$ cat config.mk
export PLATFORM = ihp-sg13g2
export DESIGN_NAME = fibo_datapath
export DESIGN_NICKNAME = d
export VERILOG_FILES = /design/src/rtl/fibo_datapath.sv
export SDC_FILE = /design/constraint.sdc
export NUM_CORES = 1
export LEC_CHECK = 0
export ABC_AREA = 1
export BUFFER_PORTS_ARGS = -buffer_cell sg13g2_buf_2
export CAP_MARGIN = 20
export CORE_UTILIZATION = 38
export DETAILED_ROUTE_END_ITERATION = 7
export SETUP_SLACK_MARGIN = 0.2
export SYNTH_ARGS = -nofsm -noshare
export SYNTH_HDL_FRONTEND = slang
export SYNTH_SLANG_ARGS = --single-unit
export TNS_END_PERCENT = 5
$ cat constraint.sdc
create_clock -name clk -period 4.98 [get_ports clk]
set_input_delay 0.498 -clock clk [delete_from_list [all_inputs] [get_ports clk]]
set_output_delay 0.498 -clock clk [all_outputs]
set_load 0.02 [all_outputs]
$ cat src/rtl/fibo_datapath.sv
// Fibonacci datapath: 4-entry register file, single ALU, zero/overflow flags
// and a DONE edge detector that captures the result register with a valid strobe.
package fibo_pkg;
  typedef enum logic [2:0] {
    OP_PASS = 3'b000,
    OP_ADD  = 3'b001,
    OP_SUB  = 3'b010,
    OP_DEC  = 3'b011,
    OP_INC  = 3'b100,
    OP_AND  = 3'b101,
    OP_OR   = 3'b110,
    OP_ZERO = 3'b111
  } alu_op_e;

  typedef enum logic {
    CAP_IDLE = 1'b0,
    CAP_HELD = 1'b1
  } cap_state_e;
endpackage

module fibo_datapath
  import fibo_pkg::*;
#(
  parameter int         WIDTH       = 8,
  parameter logic [1:0] RESULT_ADDR = 2'd2
) (
  input  logic             clk,
  input  logic             rst_n,
  input  logic [2:0]       alu_opcode,
  input  logic [1:0]       rd_addr1,
  input  logic [1:0]       rd_addr2,
  input  logic [1:0]       wrt_addr,
  input  logic             wrt_en,
  input  logic             load_data,
  input  logic [WIDTH-1:0] data_in,
  input  logic             done,
  output logic             zero_flag,
  output logic             ovf_flag,
  output logic [WIDTH-1:0] fib_out,
  output logic             fib_valid
);

  localparam logic [WIDTH-1:0] ONE = WIDTH'(1);

  logic [WIDTH-1:0] regs [4];
  logic [WIDTH-1:0] op_a;
  logic [WIDTH-1:0] op_b;
  logic [WIDTH-1:0] alu_result;
  logic             alu_carry;
  logic [WIDTH-1:0] wr_data;
  alu_op_e          alu_op;

  cap_state_e cap_state;
  cap_state_e cap_state_nxt;
  logic       capture_en;

  // Combinational read ports; a same-cycle write is not forwarded, so a
  // read-during-write returns the old contents.
  assign op_a   = regs[rd_addr1];
  assign op_b   = regs[rd_addr2];
  assign alu_op = alu_op_e'(alu_opcode);

  // NOTE: every output of a combinational block gets a default first, so no
  // path through the case statement can leave a value unassigned (latch).
  always_comb begin
    alu_result = '0;
    alu_carry  = 1'b0;
    unique case (alu_op)
      OP_PASS: alu_result = op_a;
      OP_ADD:  {alu_carry, alu_result} = {1'b0, op_a} + {1'b0, op_b};
      OP_SUB:  alu_result = op_a - op_b;
      OP_DEC:  alu_result = op_a - ONE;
      OP_INC:  alu_result = op_a + ONE;
      OP_AND:  alu_result = op_a & op_b;
      OP_OR:   alu_result = op_a | op_b;
      OP_ZERO: alu_result = '0;
    endcase
  end

  assign wr_data = load_data ? data_in : alu_result;

  // NOTE: the register file is small and the FSM relies on known contents
  // after reset, so every entry is reset rather than left as plain memory.
  always_ff @(posedge clk or negedge rst_n) begin
    if (!rst_n) begin
      for (int i = 0; i < 4; i++) regs[i] <= '0;
    end else if (wrt_en) begin
      // NOTE: non-blocking assignment keeps the old value visible to every
      // reader clocked on this same edge (including the result capture).
      regs[wrt_addr] <= wr_data;
    end
  end

  // Zero flag resets low so the controller never sees a spurious loop exit.
  always_ff @(posedge clk or negedge rst_n) begin
    if (!rst_n) begin
      zero_flag <= 1'b0;
    end else if (wrt_en) begin
      zero_flag <= (wr_data == '0);
    end
  end

  // Overflow is sticky across a computation; a load marks a new one.
  always_ff @(posedge clk or negedge rst_n) begin
    if (!rst_n) begin
      ovf_flag <= 1'b0;
    end else if (wrt_en && load_data) begin
      ovf_flag <= 1'b0;
    end else if (wrt_en && (alu_op == OP_ADD) && alu_carry) begin
      ovf_flag <= 1'b1;
    end
  end

  // DONE edge detector: state register.
  always_ff @(posedge clk or negedge rst_n) begin
    if (!rst_n) begin
      cap_state <= CAP_IDLE;
    end else begin
      cap_state <= cap_state_nxt;
    end
  end

  // DONE edge detector: next-state logic.
  always_comb begin
    cap_state_nxt = cap_state;
    unique case (cap_state)
      CAP_IDLE: if (done)  cap_state_nxt = CAP_HELD;
      CAP_HELD: if (!done) cap_state_nxt = CAP_IDLE;
    endcase
  end

  // DONE edge detector: output decode.
  always_comb begin
    capture_en = 1'b0;
    unique case (cap_state)
      CAP_IDLE: capture_en = done;
      CAP_HELD: capture_en = 1'b0;
    endcase
  end

  always_ff @(posedge clk or negedge rst_n) begin
    if (!rst_n) begin
      fib_out   <= '0;
      fib_valid <= 1'b0;
    end else begin
      fib_valid <= capture_en;
      if (capture_en) fib_out <= regs[RESULT_ADDR];
    end
  end

endmodule

==> results of run 1 <==
==> final cells by class <==
class                      count  area [sq um]  share of cell area (%)
clock buffer                   9           131                    2.00
multi-input combinational    383          3420                    52.2
inverter                      56           319                    4.88
clock inverter                 4          21.8                   0.333
sequential                    44          2160                    32.9
timing repair buffer          61           501                    7.65
==> cell usage after synthesis, drive strengths merged <==
| cell type | count |
|---|---|
| a22oi | 3 |
| nor2b | 13 |
| nand2b | 28 |
| nor2 | 66 |
| a21o | 2 |
| and2 | 3 |
| and3 | 1 |
| nand3b | 4 |
| o21ai | 37 |
| nand4 | 3 |
| buf | 18 |
| inv | 56 |
| a221oi | 1 |
| dfrbpq | 44 |
| nand3 | 30 |
| nor3 | 13 |
| a21oi | 77 |
| nand2 | 96 |
| xnor2 | 6 |
==> per-layer routing <==
| layer | vias to the layer above | share of wire [%] | global-route usage (%) |
|---|---|---|---|
| Metal1 | 1777 | - | - |
| Metal2 | 1512 | 52 | 15.8 |
| Metal3 | 72 | 45 | 11.0 |
| Metal5 | - | 0 | 0 |
| Metal4 | 0 | 2.5 | 0 |
==> power groups by stage <==
stage | Sequential (mW) | Clock, mW | Combinational [mW]
finish | 0.582 | 0.149 | 0.309
global placement | 0.587 | 0 | 0.300
CTS | 0.582 | 0.153 | 0.308
floorplan | 0.587 | 0 | 0.229
detailed placement | 0.588 | 0 | 0.306
global route | 0.588 | 0.167 | 0.347
==> sequential cells by signal (all words and copies together) (netlist names) <==
name	cells
regs	32
zero_flag	1
fib_out	8
ovf_flag	1
cap_state	1
fib_valid	1
==> per-stage QoR <==
stage	instance area, sq um	setup WS [ns]	instances
after detailed placement	6400	2.19	544
after global placement	6400	2.26	544
after global routing	6550	2.16	557
final	6550	2.36	557
after floorplan	6150	2.91	501
after CTS	6550	2.43	557
==> kinds of logic after synthesis <==
family / share of synthesized area [%]
AOI/OAI and AO/OA: 18.2
buffers and inverters: 9.27
and+or+nand+nor: 36.1
DFF: 35.1
xor gates and xnor gates: 1.42
==> cells in the final DEF, fill, tap and decap left out, types with 2 or more instances in the layout <==
master	n
and2_1	2
buf_4	9
inv_2	5
buf_2	32
a21o_1	2
dfrbpq_1	44
nand3b_1	4
a21oi_2	2
nand3_1	30
buf_1	29
xnor2_1	6
nand2b_2	2
nand2b_1	26
nor3_1	12
a22oi_1	3
nor2_2	5
nand2_1	65
o21ai_1	37
nand2_2	31
nor2_1	61
a21oi_1	75
nand4_1	3
nor2b_1	12
inv_1	54
==> how the worst max path moves through the flow <==
| stage | start | to | depth (start not counted) |
|---|---|---|---|
| floorplan | rd_addr1[0] | zero_flag | 18 |
| global placement | rd_addr2[0] | zero_flag | 21 |
| detailed placement | rd_addr2[0] | zero_flag | 21 |
| CTS | rd_addr2[0] | zero_flag | 21 |
| global route | rd_addr2[0] | regs[31] | 21 |
| finish | rd_addr2[0] | zero_flag | 21 |
==> tightest hold or removal path, cell delays in order, from the launching register on <==
cell,delay [ns]
dfrbpq_1,0.18
inv_1,0.03
a22oi_1,0.05
==> results.toml, run 1 <==
[run_status]
status = "finished clean"

[clocking]
cts_buffer_depth = 2
clk_latency_ns = 0.23
cts_htree_levels = 3
cts_hold_buf = 0
path_clk_slew_ns = 0.05
cts_resized = 0
cts_made_buffers = 9
cts_sinks = 44
post-cts-setup-buffers = 0
cts-root-buf = "buf_4"
cts_tree = "done"

[global_routing]
grt_pass1_wl_mm = 20.4
gr-usage-all-layers_pct = 6.57
antenna_found_initial = 0
grt_max_degree = 9
grt-ovfl-total = 0
grt_pass1_vias = 3401

[drt]
vias_per_cell = 6.03
drc = 0
drt_iter0_drc = 142
wire_per_inst_um = 22.3
wl_metal2_mm = 6.50
final_antenna_net_count = 0
via_count = 3361
wl_mm = 12.4
dr.pass1.iters = 4
metal4_wirelength_um = 315
route.metal3.wl_mm = 5.59

[power]
p_total_mw = 1.04
switching_share_pct = 28.9
vdd_drop_max_uv = 2300
power_density_nw_per_um2 = 159
p_int_uw = 739
seq_power_share_pct = 56.0
p_leak_nw = 598
p_clk_share_pct = 14.4
net-switching-power_uw = 300
comb_power_share_pct = 29.7

[timing]
period_share_pct = 52.6
finalHoldViolations = 0
holdWs_ns = 0.298
drv_fanout = 0
fin_setup_tns_ns = 0
max_freq_ghz = 0.382
slew_headroom_pct = 79.5
drv_slew = 0
rsz0062_at_grt = "false"
setup_viol = 0
fin_skew_ns = 0.00875
tightest_slew_ns = 0.515
period_minus_slack_ns = 2.62

[critical_path]
path_buf_inv = 4
critPathMaxFanout = 8
crit_family = "simple AND/OR/NAND/NOR gates"
ff2ff_path_depth = 17
r2r_slack_ns = 2.87
critPathSlowestCell = "o21ai_1"
arrival_ns = 2.74
critical_path_required_ns = 5.10
start_kind = "primary input"
critPathKind = "primary input to register"
r2r-start = "regs[9]"
path_cells = "buf_2, buf_1, buf_1, inv_2, nand2_1, nand3_1, nand2_1, nand2_1, nand3_1, a21oi_1, a21oi_1, o21ai_1, nand2_1, nor2b_1, o21ai_1, nand2_2, a21oi_2, nand2_2, a21oi_2, nand2_2, nand2_2"
max_stage_delay_ns = 0.28
timing.rr.end = "zero_flag"
endpoint_kind = "register"

[place]
port_buffers = 32
place.gp.congestion = 0.511
dp_hpwl_mm = 10.2

[synth]
ys_types = 32
yosysSeqAreaShare_pct = 35.1
syn-cell-area_sq_um = 6150
synth_top_area_share_pct = 35.1
ys_ff_latch = 44
syn_nets = 523
netlist_top_cells_area = "dfrbpq_1 (35%), a21oi_1 (11%), nand2_1 (7.7%), nor2_1 (7.2%), nand2_2 (5.5%)"
yosysWarnings = 1
syn_inst = 501
yosys.area.top_type = "dfrbpq_1"
synth.avg_cell_area_sq_um = 12.3

[floorplan]
ios = 33
start_util_pct = 38.9
die_x_um = 162
coreArea_sq_um = 15800
nWellTaps = 0
dieArea_sq_um = 26300
die_h_um = 162
rows = 33

[layout]
antenna_cells = 0
postLayoutCoreUtil_pct = 41.4
area_growth_pct = 6.55
drive_gt1_share_pct = 16.2
nFillCells = 1043
fin_nets = 577

[job]
maxCapViolCount = 0

[hold_path]
hold_start = "ovf_flag"
holdPathStages = 2
min_path_type = "register to register"
holdPathEnd = "ovf_flag"
No activity file was read; power rests on OpenSTA's default activity.
==> run 2: changes to the inputs <==
Settings changed: ABC_AREA 1 to 0.
Clock period 4.98 ns to 2.4 ns, I/O delays scaled along.
==> run 2 against run 1 <==
Effect of this change:
- synthesized area rose by 11%
- clock skew fell by 0.0047 ns
- power rose to 3.3 times the previous value
- largest cell class unchanged
- highest routed layer is now Metal5
==> results.toml, run 2 <==
[run_status]
status = "finished clean"

[global_routing]
grt_pass1_vias = 3708
grt_max_degree = 9
gr-usage-all-layers_pct = 7.05
grt_pass1_wl_mm = 23.6
use_metal2_pct = 18.4
grt-ovfl-total = 0
metal3_usage_pct = 10.7
antenna_found_initial = 0
grt-busiest-layer = "Metal2"
metal4_usage_pct = 0

[timing]
period_minus_slack_ns = 2.15
drv_fanout = 0
max_freq_ghz = 0.466
tightest_slew_ns = 0.353
fin_skew_ns = 0.00407
fin_setup_tns_ns = 0
finalHoldViolations = 0
rsz0062_at_grt = "true"
period_share_pct = 89.4
slew_headroom_pct = 85.9
setup_viol = 0
drv_slew = 0

[hold_path]
holdPathStages = 1
min_path_type = "primary input to register"

[synth]
ys_ff_latch = 44
syn_nets = 501
yosys.area.top_type = "dfrbpq_1"
yosysSeqAreaShare_pct = 31.7
synth-simple-area-share_pct = 26.8
syn-cell-area_sq_um = 6810
netlist_top_cells_count = "o21ai_1 (71), nand2_1 (65), dfrbpq_1 (44)"
synth_xor_area_share_pct = 3.84
synth_comb_area_leader = "simple AND/OR/NAND/NOR gates"
synth_flop_cell = "dfrbpq_1"
syn_inst = 479
yosysWarnings = 1
synth.avg_cell_area_sq_um = 14.2
netlist_top_cells_area = "dfrbpq_1 (32%), o21ai_1 (9.5%), mux4_1 (9.0%), nand2_1 (6.9%), buf_1 (3.6%)"
yosys-mux-area-fraction_pct = 12.2
yosysMostFrequentCell = "o21ai_1"
synth_top_area_share_pct = 31.7
ys_types = 33
synth_compound_area_share_pct = 18.9

[place]
place.gp.congestion = 0.504
port_buffers = 32
place_area_sq_um = 7270
dp_hpwl_mm = 12.0

[layout]
top_register = "regs"
final_area_sq_um = 7740
area_growth_pct = 13.7
largestRegisters = "regs: 32 flops, fib_out: 8 flops"
postLayoutCoreUtil_pct = 43.8
antenna_cells = 0
drive_gt1_share_pct = 13.1
layout_commonest_cell = "buf_1"
fin_nets = 593
largest_register_ffs = 32
nFillCells = 1108
final_cell_mix = "buf_1 (79), o21ai_1 (71), nand2_1 (65)"

[critical_path]
critPathSlowestCell = "mux4_1"
path_buf_inv = 2
ff2ff_path_depth = 11
critPathMaxFanout = 4
critPathKind = "primary input to register"
critical_path_required_ns = 2.49
path_cells = "buf_2, buf_1, mux4_1, nor4_2, mux2_2, a21oi_1, nor2_1, and4_1, nor4_2, and4_1, nand3_1, o21ai_1"
max_stage_delay_ns = 0.29
crit_family = "simple AND/OR/NAND/NOR gates"
start_kind = "primary input"
path_depth = 12
endpoint_kind = "register"
r2r_slack_ns = 0.29
arrival_ns = 2.24

[clocking]
path_clk_slew_ns = 0.04
clk_latency_ns = 0.22
cts_buffer_depth = 2
cts_made_buffers = 9
cts_htree_levels = 3
cts_sinks = 44
cts-root-buf = "buf_4"
cts_hold_buf = 0
cts_tree = "done"

[drt]
metal4_wirelength_um = 606
route.metal3.wl_mm = 6.41
vias_per_cell = 6.78
via_count = 3885
drc = 0
dr.pass1.iters = 4
wl_mm = 14.8
wl_metal2_mm = 7.83
wire_per_inst_um = 25.9
final_antenna_net_count = 0
drt_iter0_drc = 248

[floorplan]
ios = 33
dieArea_sq_um = 28500
coreArea_sq_um = 17700
die_h_um = 169
start_util_pct = 38.6
nWellTaps = 0
die_x_um = 169
rows = 35

[job]
maxCapViolCount = 0

[power]
vdd_drop_max_uv = 6940
power_density_nw_per_um2 = 443
p_leak_nw = 654
run 2: cell types whose count changed after synthesis, moves of 11 or more:
cell and delta:
a21o_1 +11, a21oi_1 -51, a221oi_1 +12, buf_1 +24, inv_1 -42, mux2_1 +11, mux4_1 +16, nand2_2 -31
nor2_1 -30, o21ai_1 +34
run 2: report_power, final:
group          switching (mW)  internal (mW)  total, mW
logic                   0.960          0.771       1.73
registers               0.111           1.29       1.40
clock network           0.158          0.143      0.301
run 2: worst paths after layout:
path,startpoint,endpoint
worst max-delay path,rd_addr2[0],zero_flag
worst min-delay path,done,cap_state
worst max register to register,regs[1],zero_flag
worst min register to register,regs[25],regs[25]
max in group asynchronous,rst_n,regs[8]
min in group asynchronous,rst_n,regs[13]
run 2: cell families (layout without fill, tap and decap cells):
family,Yosys count,in the layout
mux,28,28
flops,44,44
compound gates,127,127
xor+xnor,18,18
simple gates,207,207
buf+inv,55,149
run 2: per-layer routing:
metal | part of all wire (%) | up-vias
Metal5 | 0.0067 | -
Metal1 | - | 1946
Metal2 | 53 | 1820
Metal4 | 4.1 | 2
Metal3 | 43 | 117
run 2: worst register-to-register path: stages, from the launching register on:
cell	delay (ns)
dfrbpq_2	0.20
mux4_1	0.24
buf_8	0.11
nor4_2	0.21
mux2_2	0.25
a21oi_1	0.15
nor2_1	0.09
and4_1	0.11
nor4_2	0.21
and4_1	0.21
nand3_1	0.10
o21ai_1	0.10
run 2: stage by stage:
stage                     setup slack (ns)  std cells  hold slack, ns  power [mW]
after global placement              0.0182        539           0.285        2.92
after CTS                            0.202        555          0.0959        3.27
after floorplan                      0.344        479           0.272        2.52
after global routing                 0.144        573          0.0785        3.65
final                                0.253        573           0.105        3.43
after detailed placement           -0.0580        539           0.291        2.95
run 2: final cells by class:
type                       instances  area, sq um  share of cell area, %
timing repair buffer             128         1110                   14.3
inverter                           8         43.5                  0.563
clock inverter                     4         21.8                  0.281
multi-input combinational        380         4270                   55.2
sequential                        44         2160                   28.0
clock buffer                       9          131                   1.69
run 2: timing repair:
item,4_1_cts,5_1_grt
pin swaps,3,22
setup buffers,3,18
endpoints found under the setup margin,2,14
resized for setup,0,26
==> run 3: changes to the inputs <==
Settings changed: BUFFER_PORTS_ARGS -buffer_cell sg13g2_buf_2 to -buffer_cell sg13g2_buf_1.
==> run 3 against run 2 <==
Effect of this change:
- critical path depth unchanged
- power decreased by 2.2%
- sequential power about the same
- register-to-register slack improved by 0.02 ns
- clock-buffer cell count unchanged
- sequential share of layout area increased by 0.43 points
- cell count decreased by 0.70%
- clock power increased by 3%
- non-clock buffer count decreased by 4
- clock skew increased by 0.0029 ns
- via count decreased by 1.3%
- hold slack improved by 0.0034 ns
- critical path type is now register to register
- largest cell class unchanged
==> results.toml, run 3 (synthesized netlist as in run 2, its figures left out) <==
[power]
seq_power_share_pct = 41.5
power_density_nw_per_um2 = 440
p_leak_nw = 653
net-switching-power_mw = 1.20
p_int_mw = 2.16
comb_power_share_pct = 49.2
p_total_mw = 3.35
switching_share_pct = 35.7
p_clk_share_pct = 9.2
vdd_drop_max_uv = 6650

[critical_path]
path_buf_inv = 3
path_cells = "mux4_1, buf_4, nor2b_2, a21o_1, a21oi_1, a221oi_1, buf_2, o21ai_1, nor2b_1, or3_1, buf_8, o21ai_1"
start_kind = "register"
critPathKind = "register to register"
critical_path_required_ns = 2.50
critPathMaxFanout = 5
critPathSlowestCell = "a221oi_1"
max_stage_delay_ns = 0.33
worst_path_most_repeated_cell = "o21ai_1"
crit_family = "compound AO/OA/AOI/OAI gates"
endpoint_kind = "register"
arrival_ns = 2.18
r2r_slack_ns = 0.31

[clocking]
cts_tree = "done"
cts-root-buf = "buf_4"
cts_buffer_depth = 2
clk_latency_ns = 0.23
path_clk_slew_ns = 0.04
cts_sinks = 44
cts_htree_levels = 3
cts_made_buffers = 9

[drt]
drt_iter0_drc = 279
via_count = 3833
wl_metal2_mm = 7.39
vias_per_cell = 6.74
final_antenna_net_count = 0
wire_per_inst_um = 25.8
wl_mm = 14.7
route.metal3.wl_mm = 6.55
drc = 0
dr.pass1.iters = 5
metal4_wirelength_um = 708

[timing]
max_freq_ghz = 0.479
finalHoldViolations = 0
drv_fanout = 0
fin_skew_ns = 0.00694
setup_viol = 0
slew_headroom_pct = 86.1
drv_slew = 0
period_minus_slack_ns = 2.09
rsz0062_at_grt = "true"
tightest_slew_ns = 0.348
period_share_pct = 87.0
setup_slack_ns = 0.312

[layout]
drive_gt1_share_pct = 7.91
top_register = "regs"
area_growth_pct = 12.0
fin_nets = 589
antenna_cells = 0
largest_register_ffs = 32
layout_commonest_cell = "buf_1"
largestRegisters = "regs: 32 flops, fib_out: 8 flops"
final_cell_mix = "buf_1 (102), o21ai_1 (71), nand2_1 (65)"

[place]
place.gp.congestion = 0.500
port_buffers = 32
place_ws_ns = -0.000438
dp_hpwl_mm = 12.0

[floorplan]
dieArea_sq_um = 28500
die_x_um = 169
rows = 35
coreArea_sq_um = 17700
die_h_um = 169
ios = 33
start_util_pct = 38.6
nWellTaps = 0

[global_routing]
grt_pass1_vias = 3833
antenna_found_initial = 0
gr-usage-all-layers_pct = 7.04
grt_pass1_wl_mm = 23.5
grt_max_degree = 9
grt-ovfl-total = 0

[job]
maxCapViolCount = 0

[run_status]
status = "finished clean"

[hold_path]
min_path_type = "primary input to register"
[run 3: power by group through the flow]
| stage | Clock (mW) | Combinational, mW | Sequential [mW] |
|---|---|---|---|
| 2_1_floorplan | 0 | 1.12 | 1.40 |
| 3_3_place_gp | 0 | 1.49 | 1.40 |
| 3_5_place_dp | 0 | 1.53 | 1.41 |
| 4_1_cts | 0.314 | 1.54 | 1.39 |
| 5_1_grt | 0.337 | 1.82 | 1.42 |
| 6_report | 0.309 | 1.65 | 1.39 |
[run 3: through the flow]
stage	setup TNS (ns)	instance area (sq um)	cells	hold slack, ns	util (%)
after floorplan	0	6810	479	0.272	-
after global placement	0	7250	542	0.282	41.1
after detailed placement	-0.000438	7250	542	0.290	41.1
after CTS	0	7400	555	0.102	41.9
after global routing	0	7620	569	0.0907	43.2
final	0	7620	569	0.108	43.2
[run 3: final cells by class]
type                       count  area (sq um)
fill                        1141         10000
multi-input combinational    380          4240
sequential                    44          2160
timing repair buffer         124          1020
clock buffer                   9           131
inverter                       8          43.5
clock inverter                 4          21.8
[run 3: worst paths after layout]
kind,to,from,cells after the start
hold / removal,cap_state,done,1
hold reg to reg,regs[0],regs[0],2
setup reg to reg,regs[13],regs[8],12
setup / recovery,regs[13],regs[8],12
max in group asynchronous,regs[1],rst_n,4
min in group asynchronous,fib_out[5],rst_n,1
[run 3: metal layers]
layer	up-vias	global-route usage, %	part of all wire (%)
Metal1	1935	-	-
Metal2	1764	17.6	50
Metal3	134	11.2	45
Metal4	0	0.128	4.8
Metal5	-	0	0
[run 3: worst reg2reg max path, stage by stage (launching register included)]
cell      delay [ns]
dfrbpq_2        0.21
mux4_1          0.20
buf_4           0.12
nor2b_2         0.11
a21o_1          0.13
a21oi_1         0.09
a221oi_1        0.33
buf_2           0.18
o21ai_1         0.10
nor2b_1         0.10
or3_1           0.20
buf_8           0.10
o21ai_1         0.08
[run 3: repair_timing]
item / 4_1_cts / 5_1_grt
resized for setup: 0 / 28
setup buffers: 0 / 14
hold buffers: 0 / 0
endpoints found under the setup margin: 0 / 13
